### config.mk
export PLATFORM = ihp-sg13g2
export DESIGN_NAME = bitstream_sequencer
export DESIGN_NICKNAME = d
export VERILOG_FILES = /design/src/rtl/bitstream_sequencer.sv
export SDC_FILE = /design/constraint.sdc
export NUM_CORES = 1
export LEC_CHECK = 0
export BUFFER_PORTS_ARGS = -buffer_cell sg13g2_buf_4
export CAP_MARGIN = 20
export CORE_UTILIZATION = 31
export CTS_CLUSTER_SIZE = 6
export DETAILED_ROUTE_END_ITERATION = 10
export PLACE_DENSITY_LB_ADDON = 0.08
export SYNTH_ARGS = -nofsm -noshare
export SYNTH_HDL_FRONTEND = slang
export SYNTH_SLANG_ARGS = --single-unit
### constraint.sdc
create_clock -name clk -period 6.1 [get_ports clk]
set_input_delay 0.915 -clock clk [delete_from_list [all_inputs] [get_ports clk]]
set_output_delay 0.915 -clock clk [all_outputs]
set_load 0.02 [all_outputs]
### src/rtl/bitstream_sequencer.sv
// Scheduler for a bank of bitstreamer channels: latches a transmit job, then
// sequences reset/start/run per frame with a programmable repeat count and gap.
module bitstream_sequencer #(
   parameter int N_CH    = 4,
   parameter int DATALEN = 64,
   parameter int CNTLEN  = 8,
   parameter int CLK_DIV = 32,
   parameter int GAPW    = 16
) (
   input  logic                      clk,
   input  logic                      rst,
   input  logic                      cfg_valid,
   output logic                      cfg_ready,
   input  logic [N_CH*DATALEN-1:0]   cfg_data,
   input  logic [N_CH*CNTLEN-1:0]    cfg_phase,
   input  logic [7:0]                cfg_repeat,
   input  logic [GAPW-1:0]           cfg_gap,
   input  logic                      abort,
   output logic [N_CH*DATALEN-1:0]   bs_datain,
   output logic [N_CH*CNTLEN-1:0]    bs_phase_delay,
   output logic                      bs_rst,
   output logic                      bs_start,
   output logic                      busy,
   output logic                      done,
   output logic                      aborted,
   output logic [7:0]                rep_cnt
);

   localparam int RUN_BASE = DATALEN * CLK_DIV;
   localparam int RUN_CW   = $clog2(RUN_BASE + 2**CNTLEN + 1);

   typedef enum logic [2:0] {
      IDLE,
      ARM,
      START,
      RUN,
      GAP,
      DONE,
      ABORT
   } state_t;

   state_t                    state_q, state_d;
   logic [N_CH*DATALEN-1:0]   data_q, data_d;
   logic [N_CH*CNTLEN-1:0]    phase_q, phase_d;
   logic [CNTLEN-1:0]         max_phase_q, max_phase_d;
   logic [7:0]                reps_q, reps_d;
   logic [GAPW-1:0]           gap_q, gap_d;
   logic [7:0]                rep_cnt_q, rep_cnt_d;
   logic [RUN_CW-1:0]         run_cnt_q, run_cnt_d;
   logic [GAPW-1:0]           gap_cnt_q, gap_cnt_d;
   logic                      cfg_ready_q, cfg_ready_d;
   logic                      bs_rst_q, bs_rst_d;
   logic                      bs_start_q, bs_start_d;
   logic                      busy_q, busy_d;
   logic                      done_q, done_d;
   logic                      aborted_q, aborted_d;

   logic [CNTLEN-1:0]         cfg_max_phase;
   logic [RUN_CW-1:0]         run_last;
   logic [8:0]                rep_next;
   logic                      more_reps;

   // The run window must cover the slowest stream plus the largest phase offset.
   always_comb begin
      cfg_max_phase = '0;
      for (int k = 0; k < N_CH; k++) begin
         if (cfg_phase[k*CNTLEN +: CNTLEN] > cfg_max_phase) begin
            cfg_max_phase = cfg_phase[k*CNTLEN +: CNTLEN];
         end
      end
   end

   assign run_last  = RUN_CW'(RUN_BASE) + RUN_CW'(max_phase_q);
   assign rep_next  = {1'b0, rep_cnt_q} + 9'd1;
   assign more_reps = rep_next < {1'b0, reps_q};

   always_comb begin
      state_d     = state_q;
      data_d      = data_q;
      phase_d     = phase_q;
      max_phase_d = max_phase_q;
      reps_d      = reps_q;
      gap_d       = gap_q;
      rep_cnt_d   = rep_cnt_q;
      run_cnt_d   = run_cnt_q;
      gap_cnt_d   = gap_cnt_q;

      case (state_q)
         IDLE: begin
            if (cfg_valid && cfg_ready_q) begin
               data_d      = cfg_data;
               phase_d     = cfg_phase;
               max_phase_d = cfg_max_phase;
               gap_d       = cfg_gap;
               reps_d      = (cfg_repeat == 8'd0) ? 8'd1 : cfg_repeat;
               rep_cnt_d   = 8'd0;
               state_d     = ARM;
            end
         end
         ARM: begin
            state_d = abort ? ABORT : START;
         end
         START: begin
            run_cnt_d = '0;
            state_d   = abort ? ABORT : RUN;
         end
         RUN: begin
            // Abort wins over frame completion, so a frame cut on its last cycle is not counted.
            if (abort) begin
               state_d = ABORT;
            end else if (run_cnt_q == run_last) begin
               rep_cnt_d = rep_next[7:0];
               if (!more_reps) begin
                  state_d = DONE;
               end else if (gap_q == '0) begin
                  state_d = ARM;
               end else begin
                  gap_cnt_d = '0;
                  state_d   = GAP;
               end
            end else begin
               run_cnt_d = run_cnt_q + RUN_CW'(1);
            end
         end
         GAP: begin
            if (abort) begin
               state_d = ABORT;
            end else if (gap_cnt_q + GAPW'(1) == gap_q) begin
               state_d = ARM;
            end else begin
               gap_cnt_d = gap_cnt_q + GAPW'(1);
            end
         end
         DONE:    state_d = IDLE;
         ABORT:   state_d = IDLE;
         default: state_d = IDLE;
      endcase
   end

   // Outputs are decoded from the next state so they are registered alongside it.
   always_comb begin
      cfg_ready_d = (state_d == IDLE);
      bs_rst_d    = (state_d == ARM) || (state_d == ABORT);
      bs_start_d  = (state_d == START);
      busy_d      = (state_d != IDLE);
      done_d      = (state_d == DONE);
      aborted_d   = (state_d == ABORT);
   end

   always_ff @(posedge clk or negedge rst) begin
      if (!rst) begin
         state_q     <= IDLE;
         data_q      <= '0;
         phase_q     <= '0;
         max_phase_q <= '0;
         reps_q      <= 8'd0;
         gap_q       <= '0;
         rep_cnt_q   <= 8'd0;
         run_cnt_q   <= '0;
         gap_cnt_q   <= '0;
         cfg_ready_q <= 1'b0;
         bs_rst_q    <= 1'b1;
         bs_start_q  <= 1'b0;
         busy_q      <= 1'b0;
         done_q      <= 1'b0;
         aborted_q   <= 1'b0;
      end else begin
         state_q     <= state_d;
         data_q      <= data_d;
         phase_q     <= phase_d;
         max_phase_q <= max_phase_d;
         reps_q      <= reps_d;
         gap_q       <= gap_d;
         rep_cnt_q   <= rep_cnt_d;
         run_cnt_q   <= run_cnt_d;
         gap_cnt_q   <= gap_cnt_d;
         cfg_ready_q <= cfg_ready_d;
         bs_rst_q    <= bs_rst_d;
         bs_start_q  <= bs_start_d;
         busy_q      <= busy_d;
         done_q      <= done_d;
         aborted_q   <= aborted_d;
      end
   end

   assign cfg_ready      = cfg_ready_q;
   assign bs_datain      = data_q;
   assign bs_phase_delay = phase_q;
   assign bs_rst         = bs_rst_q;
   assign bs_start       = bs_start_q;
   assign busy           = busy_q;
   assign done           = done_q;
   assign aborted        = aborted_q;
   assign rep_cnt        = rep_cnt_q;

endmodule
---- Word level (Yosys, flattened, before mapping) ----
Index checks and enable logic that the tools add are counted.
storage, ports and cells
  bits in registers ....................... 365
  input bits .............................. 316
  output and inout bits ................... 302
  word-level logic and storage cells ...... 85
operators by class
  add/sub/neg operators ................... 4
  $lt $le $gt $ge ......................... 5
  eq/ne operators ......................... 18
  muxes and demuxes ....................... 29
  reduce and logical (&&, ||, !) cells .... 14
operators by type and width
  kind                     count
  $mux W16                 6
  $mux W8                  8
  $pmux W16 S2             1
  $mux W3                  9
  $gt A8 B8 Y1             3
  $mux W12                 2
  $pmux W12 S2             1
  $add A16 B1 Y16 const B  1
  $eq A16 B16 Y1           1
  $logic_not A16 Y1        1
  $ne A2 B2 Y1 const B     8
  $pmux W8 S2              1
  $pmux W3 S5              1
  $add A12 B1 Y12 const B  1
  $add A12 B8 Y12 const A  1
  $eq A12 B12 Y1           1
  $add A8 B1 Y9 const B    1
  $eq A3 B2 Y1 const B     3
  $eq A3 B3 Y1 const B     3
  $lt A9 B8 Y1             1
  $gt A8 B1 Y1 const B     1
  $logic_not A8 Y1         1
  $reduce_and A7 Y1        1
  $eq A3 B1 Y1 const B     2
  other kinds (8)          11

---- Logic depth before layout (Yosys ltp) ----
Gate-level depths: netlist of the first run.
  depth after elaboration ................. 8
  gate-level depth with buffers ........... 21
  mapped depth without buffers ............ 14

---- Worst setup path after synthesis of the first run ----
No wires, ideal clock.
  path kind ............................... input to register
  from .................................... in cfg_phase[15]
  to ...................................... reg max_phase_q[6]
  library setup time ...................... 0.122 ns
  arrival time ............................ 3.300 ns
  required time ........................... 5.978 ns
  slack ................................... 2.678 ns
  stages on the path ...................... 19
  path buffers ............................ 5
  cells stage by stage .................... buf_16 -> xor2_1 -> nor4_2 -> o21ai_1 -> or2_1 -> buf_4 -> a22oi_1 -> buf_8 -> mux2_2 -> a221oi_1 -> a221oi_1 -> nor3_2 -> nor2_2 -> buf_4 -> a221oi_1 -> buf_2 -> nor2b_2 -> mux2_1 -> mux2_1
on the way
  cells in the longest elaborated chain, start to end .. 6
ends and longest elaborated chain
  element               RTL line  text
  from (decl)           15        input logic [N_CH*CNTLEN-1:0] cfg_phase,
  $gt A8 B8 Y1          67        if (cfg_phase[k*CNTLEN +: CNTLEN] > cfg_max_phase) begin
  $mux W8 (*)           67
  $gt A8 B8 Y1          67
  $mux W8 (*)           67
  $gt A8 B8 Y1          67
  $mux W8 (*)           67
  to (signal assigned)  171       max_phase_q <= max_phase_d;
  to (decl)             45        logic [CNTLEN-1:0] max_phase_q, max_phase_d;
Mark *: on every way between the ends. The rest lies on a longest branch, timed or not.
A chain may end at the register's enable or synchronous reset.

---- Final worst setup path of the first run ----
Same ends and word-level chain as after synthesis.

==> results, run 1 <==
- Counting flops and latches in the post-synthesis netlist gives 365.
- The number of iterations in the first detailed-routing pass is 4.
- The TritonCTS clock tree is built.
- The worst pin sits at a relative slew slack of 84.4%.
- Pin placement for this block handled 618 I/O pins.
- The proportion of synthesized area in mux cells is 19.1%.
- The synthesized net count is 1665.
- Dividing the detail-routed wire length by the instance count gives 40.5 um.
- The instance area after placement is 0.0389 mm2.
- The max-slew violation count was 0.
- The post-route standard cell area excluding fillers is 0.0426 mm2.
- The residual antenna-violating net count after detailed routing is 0.
- The die is 346 um wide.
- The flow ran to the end, but the final reports show violations.
- At the end of the flow, the number of nets in the layout was 2399.
- The share of cells above drive strength 1 is 34.0%.
- The cell area after synthesis is 0.0299 mm2.
- The number of hold buffers added after CTS was 0.
- The reg2reg setup slack is 3.21 ns.
- The number of gates resized after CTS was 0.
- After the first detailed-routing iteration, the DRC count stood at 545.
- The instance count of the mapped netlist is 1349.
- The number of buffers added on ports is 617.
- The floorplan has 81 rows.
- The synthesized design spends more area on one cell type than any other, namely sg13g2_dfrbpq_1.
- The launch instance of the worst register-to-register path is gap_cnt_q[2].
- Clock latency on the worst-skew pair, taken at its later pin, is 0.33 ns.
- The number of max-fanout violations in the final report was 1.
- The residual DRC count is 0.
- The number of buffers created by CTS is 78.
- The path type of the worst min-delay path is flop to flop.
- The initial core utilization is 31.5%.
- Using the TritonRoute via totals, the vias-per-cell ratio works out to 6.03.
- The via count of the first global-routing pass is 14000.
- The global-route wire length before repair is 120000 um.
- The final worst clock skew is 0.00989 ns.
- The clock transition at the registers of the reported paths is 0.02 ns.
- The leakage component of the power is 3.67 uW.
- The launch point of the critical path is cfg_phase[15].
- Before CTS, the worst setup slack after placement is 2.02 ns.
- In this run the most critical hold path is launched from bs_phase_delay[18].
- The worst-case IR drop observed on VDD is 0.00578 V.
- The synthesized netlist devotes 1.94% of its cell area to XOR and XNOR gates.
- Summing the areas of all and, or, nand and nor instances in the mapped netlist gives 8.94% of the synthesized area.
- At the pin with the least slew margin, the transition time is 0.392 ns.
- The final-report hold violation count came to 0.
- In the post-synthesis netlist, the biggest area contributors are sg13g2_dfrbpq_1 (60%), sg13g2_mux2_1 (19%), sg13g2_o21ai_1 (3.6%).
- For this run, the leading register cell type out of synthesis is sg13g2_dfrbpq_1.
- At the worst endpoint, the required time is 6.30 ns.
- In this run the number of H-tree levels came out at 4.
- The clock tree root buffer cell is sg13g2_buf_16.
- The max capacitance violation total is 0.
- By area, the combinational part of the netlist is dominated by multiplexers.
- The mean cell area of the mapped netlist is 22.2 um2.
- The path type of the worst setup path is input pin to flop.
- The clock tree buffer depth is 3.
- Including well taps, the total number of placed cells is 2003.
- After synthesis, the largest area contributor takes up 59.8% of total cell area.
- The final cycle utilization of the critical path is 62.8%.
- The floorplan step defined a core boundary enclosing 0.0949 mm2.
- The wire-length estimate of the detail-placed layout is 69700 um.
- The top fanout value on the critical path is 8.
- The final worst-path setup slack is 2.27 ns.
- The global route total overflow is 0.
- Global routing used 9.11% of the available tracks.
- Setup violations remaining at the end of the flow were counted as 0.
- The overall die area is 0.119 mm2.
- STA classifies the critical path startpoint as an input pin.
- Setup repair after global routing left no endpoint under its margin.
- For this design the ratio of total power to cell area is 259 mW/mm2.
- The layout overhead on the synthesized area is 42.4%.
- The final estimated routing congestion in global placement is 0.610.
- CTS saw 365 sinks.
- The synthesized netlist devotes 6.56% of its cell area to compound gates.
- The accumulated negative setup slack is 0 ns.
- The final reports fail on max-fanout violations.
- The floorplan step set the die height to 346 um.
- The number of inserted diodes is 0.
- The worst path in the final design needs a cycle of 3.83 ns, including I/O delays and setup.
- The count of placed standard cells in the final layout, fillers left out is 2085.
- The number of tap cells added at floorplan is 0.
- The arrival time at the worst endpoint is 4.03 ns.
- The kind of end point of the critical path is a flop.
- The number of antenna violations at the first check in global routing was 0.
- For this run, the number of Yosys warnings is 1.
- The total number of vias is 12600.
- Sequential elements use 59.8% of the synthesized area.
- Static timing analysis puts the maximum clock frequency at 261 MHz.
- Sorting the synthesized cells by how often they occur yields sg13g2_dfrbpq_1 (365), sg13g2_mux2_1 (312), sg13g2_o21ai_1 (119).
- After detailed routing, the total wire length is 84400 um.
- The library cell with the highest instance count after synthesis is sg13g2_dfrbpq_1.
- The post-CTS setup repair buffer count is 0.
- The largest net degree at the start of global routing is 17.
- The power consumption is 11000 uW.
- The number of different library cells used by synthesis comes to 36.
-- flip-flops by register name (all words and copies together) (netlist names) --
name,flops
aborted,1
bs_datain,256
bs_phase_delay,32
bs_rst,1
bs_start,1
busy,1
cfg_ready,1
done,1
gap_cnt_q,16
gap_q,16
max_phase_q,8
rep_cnt,8
reps_q,8
run_cnt_q,12
state_q,3
-- cells by family (layout without fill, tap and decap cells) --
kind of cell           count (synthesis)  after routing
AO/OA/AOI/OAI                        200            200
XOR/XNOR                              40             40
buffers and inverters                130            866
flip-flops                           365            365
multiplexers                         314            314
AND/OR/NAND/NOR                      300            300
-- cell type report --
| cell class | instances | area (um2) |
|---|---|---|
| fillers | 5438 | 52400 |
| repair buffers | 752 | 9940 |
| clock inverters | 1 | 5.44 |
| inverters | 32 | 174 |
| flip-flops and latches | 365 | 17900 |
| clock buffers | 81 | 3670 |
| multi-input cells | 854 | 10900 |
-- path summary, 6_finish.rpt --
| kind | endpoint | depth (start not counted) |
|---|---|---|
| max | max_phase_q[6] | 15 |
| min | bs_phase_delay[18] | 2 |
| max reg2reg | gap_cnt_q[13] | 15 |
| min reg2reg | bs_phase_delay[18] | 2 |
| max in group asynchronous | bs_datain[105] | 7 |
| min in group asynchronous | bs_phase_delay[21] | 1 |
-- worst max-delay path: stages --
cell,delay (ns)
sg13g2_buf_4,0.08
sg13g2_xor2_1,0.11
sg13g2_nor4_2,0.31
sg13g2_o21ai_1,0.15
sg13g2_or2_1,0.20
sg13g2_a22oi_1,0.31
sg13g2_mux2_2,0.28
sg13g2_a221oi_1,0.18
sg13g2_a221oi_1,0.16
sg13g2_nor3_2,0.27
sg13g2_nor2_2,0.18
sg13g2_a221oi_1,0.34
sg13g2_nor2b_2,0.25
sg13g2_mux2_1,0.19
sg13g2_mux2_1,0.11
-- per-layer routing --
metal | vias up | global-route usage, % | share of wire [%] | wire length (um)
Metal2 | 5926 | 21.8 | 52 | 44100
Metal3 | 137 | 15.2 | 46 | 38800
Metal1 | 6500 | - | - | -
Metal4 | 0 | 0 | 1.7 | 1450
Metal5 | - | 0 | 0 | 0
-- power breakdown --
part / internal [uW] / total [uW] / switching [uW]
Sequential: 4730 / 5160 / 437
Clock: 1920 / 2770 / 844
Combinational: 1660 / 3110 / 1450
Total: 8310 / 11000 / 2730
-- per-stage QoR --
stage               util, %  hold WS [ns]
global route           44.9         0.308
CTS                    44.9         0.290
finish                 44.9         0.287
detailed placement     41.0         0.284
floorplan                 -         0.270
global placement       41.0         0.281
-- placed cells by master, fill, tap and decap left out, types with 25 or more instances in the layout --
master	instances
sg13g2_buf_1	135
sg13g2_inv_1	33
sg13g2_nor3_1	25
sg13g2_nor2_1	58
sg13g2_dfrbpq_1	365
sg13g2_o21ai_1	119
sg13g2_buf_16	81
sg13g2_mux2_1	312
sg13g2_nand2b_1	27
sg13g2_buf_4	617
sg13g2_a21oi_1	44
sg13g2_nand2_1	77
Note: power is estimated with default switching activity, not from simulation.
==> inputs of run 2 (changes only) <==
- clock period: 6.1 -> 3.99 ns (I/O delays scaled with it)
==> results, run 2 (synthesis results as in run 1) <==
- In this run the tightest slew margin relative to its limit is 81.2%.
- The first global-routing pass estimated 119000 um of wire.
- The clock transition at the registers of the reported paths is 0.02 ns.
- Fill cells in the final layout number 5438.
- The path type of the worst setup path is input pin to flop.
- The kind of end point of the critical path is a flop.
- For this run, design rule violations remaining after detail routing come to 0.
- The layout overhead on the synthesized area is 42.5%.
- The via count of the first global-routing pass came to 13900.
- For the pin with the worst max-slew slack, the measured transition is 0.472 ns.
- The sequential share of power is 46.8%.
- The clock tree root buffer cell is sg13g2_buf_16.
- The global route total overflow is 0.
- On the final layout, the worst clock skew is 0.0109 ns.
- The worst path required time is 4.20 ns.
- The number of failing setup endpoints in the final timing report is 0.
- The critical path goes through buf_4, xor2_1, nor4_2, o21ai_1, or2_1, a22oi_1, buf_1, mux2_2, o21ai_1, a221oi_1, nor3_2, nor2_2, a221oi_1, nor2b_2, mux2_1, mux2_1.
- The slowest cell on the critical path is sg13g2_a221oi_1.
- The die width is 346 um.
- The aggregate global-route resource usage is 9.07%.
- The final cycle utilization of the critical path is 81.9%.
- The switching component of the power is 4160 uW.
- Data arrives at the worst endpoint at 3.47 ns.
- The clock latency on the worst-skew pair is 0.33 ns.
- In this run the count of I/O pins placed on the die edge is 618.
- Across the VDD grid, the largest voltage drop is 0.00720 V.
- 0 antenna diodes ended up in the layout.
- The count of nets after finishing is 2404.
- Summed over all failing endpoints, the final setup total negative slack is 0 ns.
- The max-slew violation count is 0.
- CTS built an H-tree with a depth of 4.
- The number of vias per cell is 6.04.
- Cells fill 44.9% of the core in the end.
- The tool flagged a number of max-cap violations equal to 0.
- Counting every sink on the clock net gives 365.
- The die is 346 um tall.
- The initial detailed-routing violation count is 628.
- Tap insertion was completed with 0 tapcells.
- The number of buffers added on ports is 617.
- The flip-flop count of the largest register, all copies and words added is 256.
- Setup repair after global routing left no endpoint under its margin.
- The number of antenna violations at the first check in global routing is 0.
- After clock tree synthesis, the setup repair step added 0 buffers.
- Summed over all cells, the static leakage comes to 3.66 uW.
- The number of max-fanout violations in the final report is 1.
- The register area is 0.0179 mm2.
- Counting along the longest clock path gives a buffer depth of 3.
- The overall die area is 0.119 mm2.
- The critical path's largest stage delay is 0.33 ns.
- TritonCTS built the clock tree.
- The clock period minus final worst setup slack is 3.27 ns.
- The number of hold buffers added after CTS was 0.
- Detailed placement finished with a half-perimeter wire length of 69400 um.
- The final-report hold violation count came to 0.
- The path type of the worst min-delay path is flop to flop.
- The switching power share of the total is 24.7%.
- The total number of vias is 12600.
- The area of combinational cells with multiple inputs is 0.0109 mm2.
- The checks that failed: max-fanout violations.
- The detail route stage leaves a number of antenna-violating nets equal to 0.
- In the layout the commonest cells are sg13g2_buf_4 (618), sg13g2_dfrbpq_1 (365), sg13g2_mux2_1 (312), sg13g2_buf_1 (136), sg13g2_o21ai_1 (119).
- Internal power comes to 12700 uW.
- Once the floorplan was initialized, standard cells occupied 31.5% of the core.
- The total length of routed wires is 84000 um.
- After detailed routing, the average wire length per cell comes to 40.2 um.
- The run finished, with violations left.
- The post-cts repair resize count is 0.
- The type of element launching the critical path is an input pin.
- In this run the worst path has a maximum fanout of 8.
- Before antenna repair, the detailed router went through 4 iterations.
- The portion of total power attributed to combinational logic is 28.0%.
- Power spread over the standard cell area amounts to 396 mW/mm2.
- The number of buffers created by CTS is 78.
- The share of cells above drive strength 1 is 34.1%.
- The largest net degree at the start of global routing is 17.
- The library cell used most frequently in the layout, excluding fill and tap cells, is sg13g2_buf_4.
- The upper clock frequency limit is 306 MHz.
- The final estimated routing congestion in global placement is 0.615.
- Row generation in the floorplan step produced 81 rows.
- The power share of the clock group is 25.1%.
- The floorplan step defined a core boundary enclosing 0.0949 mm2.
==> run 2: cell count changes in the layout (fill, tap and decap cells not counted), sizes merged <==
| cell | before | now |
|---|---|---|
| buf | 833 | 838 |
==> run 2: power by group through the flow <==
| stage | clock [uW] | combinational (uW) | sequential (uW) |
|---|---|---|---|
| final | 4240 | 4730 | 7900 |
| after global placement | 0 | 4810 | 7940 |
| after floorplan | 0 | 1570 | 8500 |
| after global routing | 4450 | 5060 | 8050 |
| after detailed placement | 0 | 4800 | 7940 |
| after CTS | 4290 | 4810 | 7930 |
==> run 2: cell type report <==
| type | instances | share of cell area [%] |
|---|---|---|
| clock buffers | 81 | 8.62 |
| inverters | 32 | 0.409 |
| flip-flops and latches | 365 | 41.9 |
| repair buffers | 757 | 23.4 |
| clock inverters | 1 | 0.0128 |
| multi-input cells | 854 | 25.6 |
==> run 2: path summary, 6_finish.rpt <==
kind	cells after the start	endpoint	slack (ns)	from
setup / recovery	16	max_phase_q[6]	0.72	cfg_phase[15]
hold / removal	2	bs_phase_delay[6]	0.28	bs_phase_delay[6]
setup reg to reg	15	gap_cnt_q[1]	1.20	gap_cnt_q[3]
hold reg to reg	2	bs_phase_delay[6]	0.28	bs_phase_delay[6]
max in group asynchronous	6	bs_datain[55]	2.45	rst
min in group asynchronous	1	bs_phase_delay[5]	0.51	rst
==> run 2: per-stage QoR <==
stage | hold WS (ns) | power, uW | std cells | area [um2] | worst slack, ns
finish | 0.284 | 16900 | 2090 | 42600 | 0.723
global placement | 0.284 | 12700 | 2008 | 39000 | 0.537
floorplan | 0.270 | 10100 | 1349 | 29900 | 0.884
detailed placement | 0.283 | 12700 | 2008 | 39000 | 0.424
global route | 0.305 | 17600 | 2090 | 42600 | 0.523
CTS | 0.290 | 17000 | 2090 | 42600 | 0.794
==> run 2: critical path, delay by kind of cell <==
kind / cells / cell delay (ns)
XOR/XNOR: 1 / 0.11
AND/OR/NAND/NOR: 5 / 1.15
AO/OA/AOI/OAI: 5 / 0.84
multiplexers: 3 / 0.51
buffers and inverters: 2 / 0.27
==> run 2: routing by layer <==
layer   share of wire [%]  global-route usage (%)  wire [um]
Metal5                  0                       0          0
Metal4                1.2                  0.0456        983
Metal3                 46                    15.1      38800
Metal2                 53                    21.7      44100
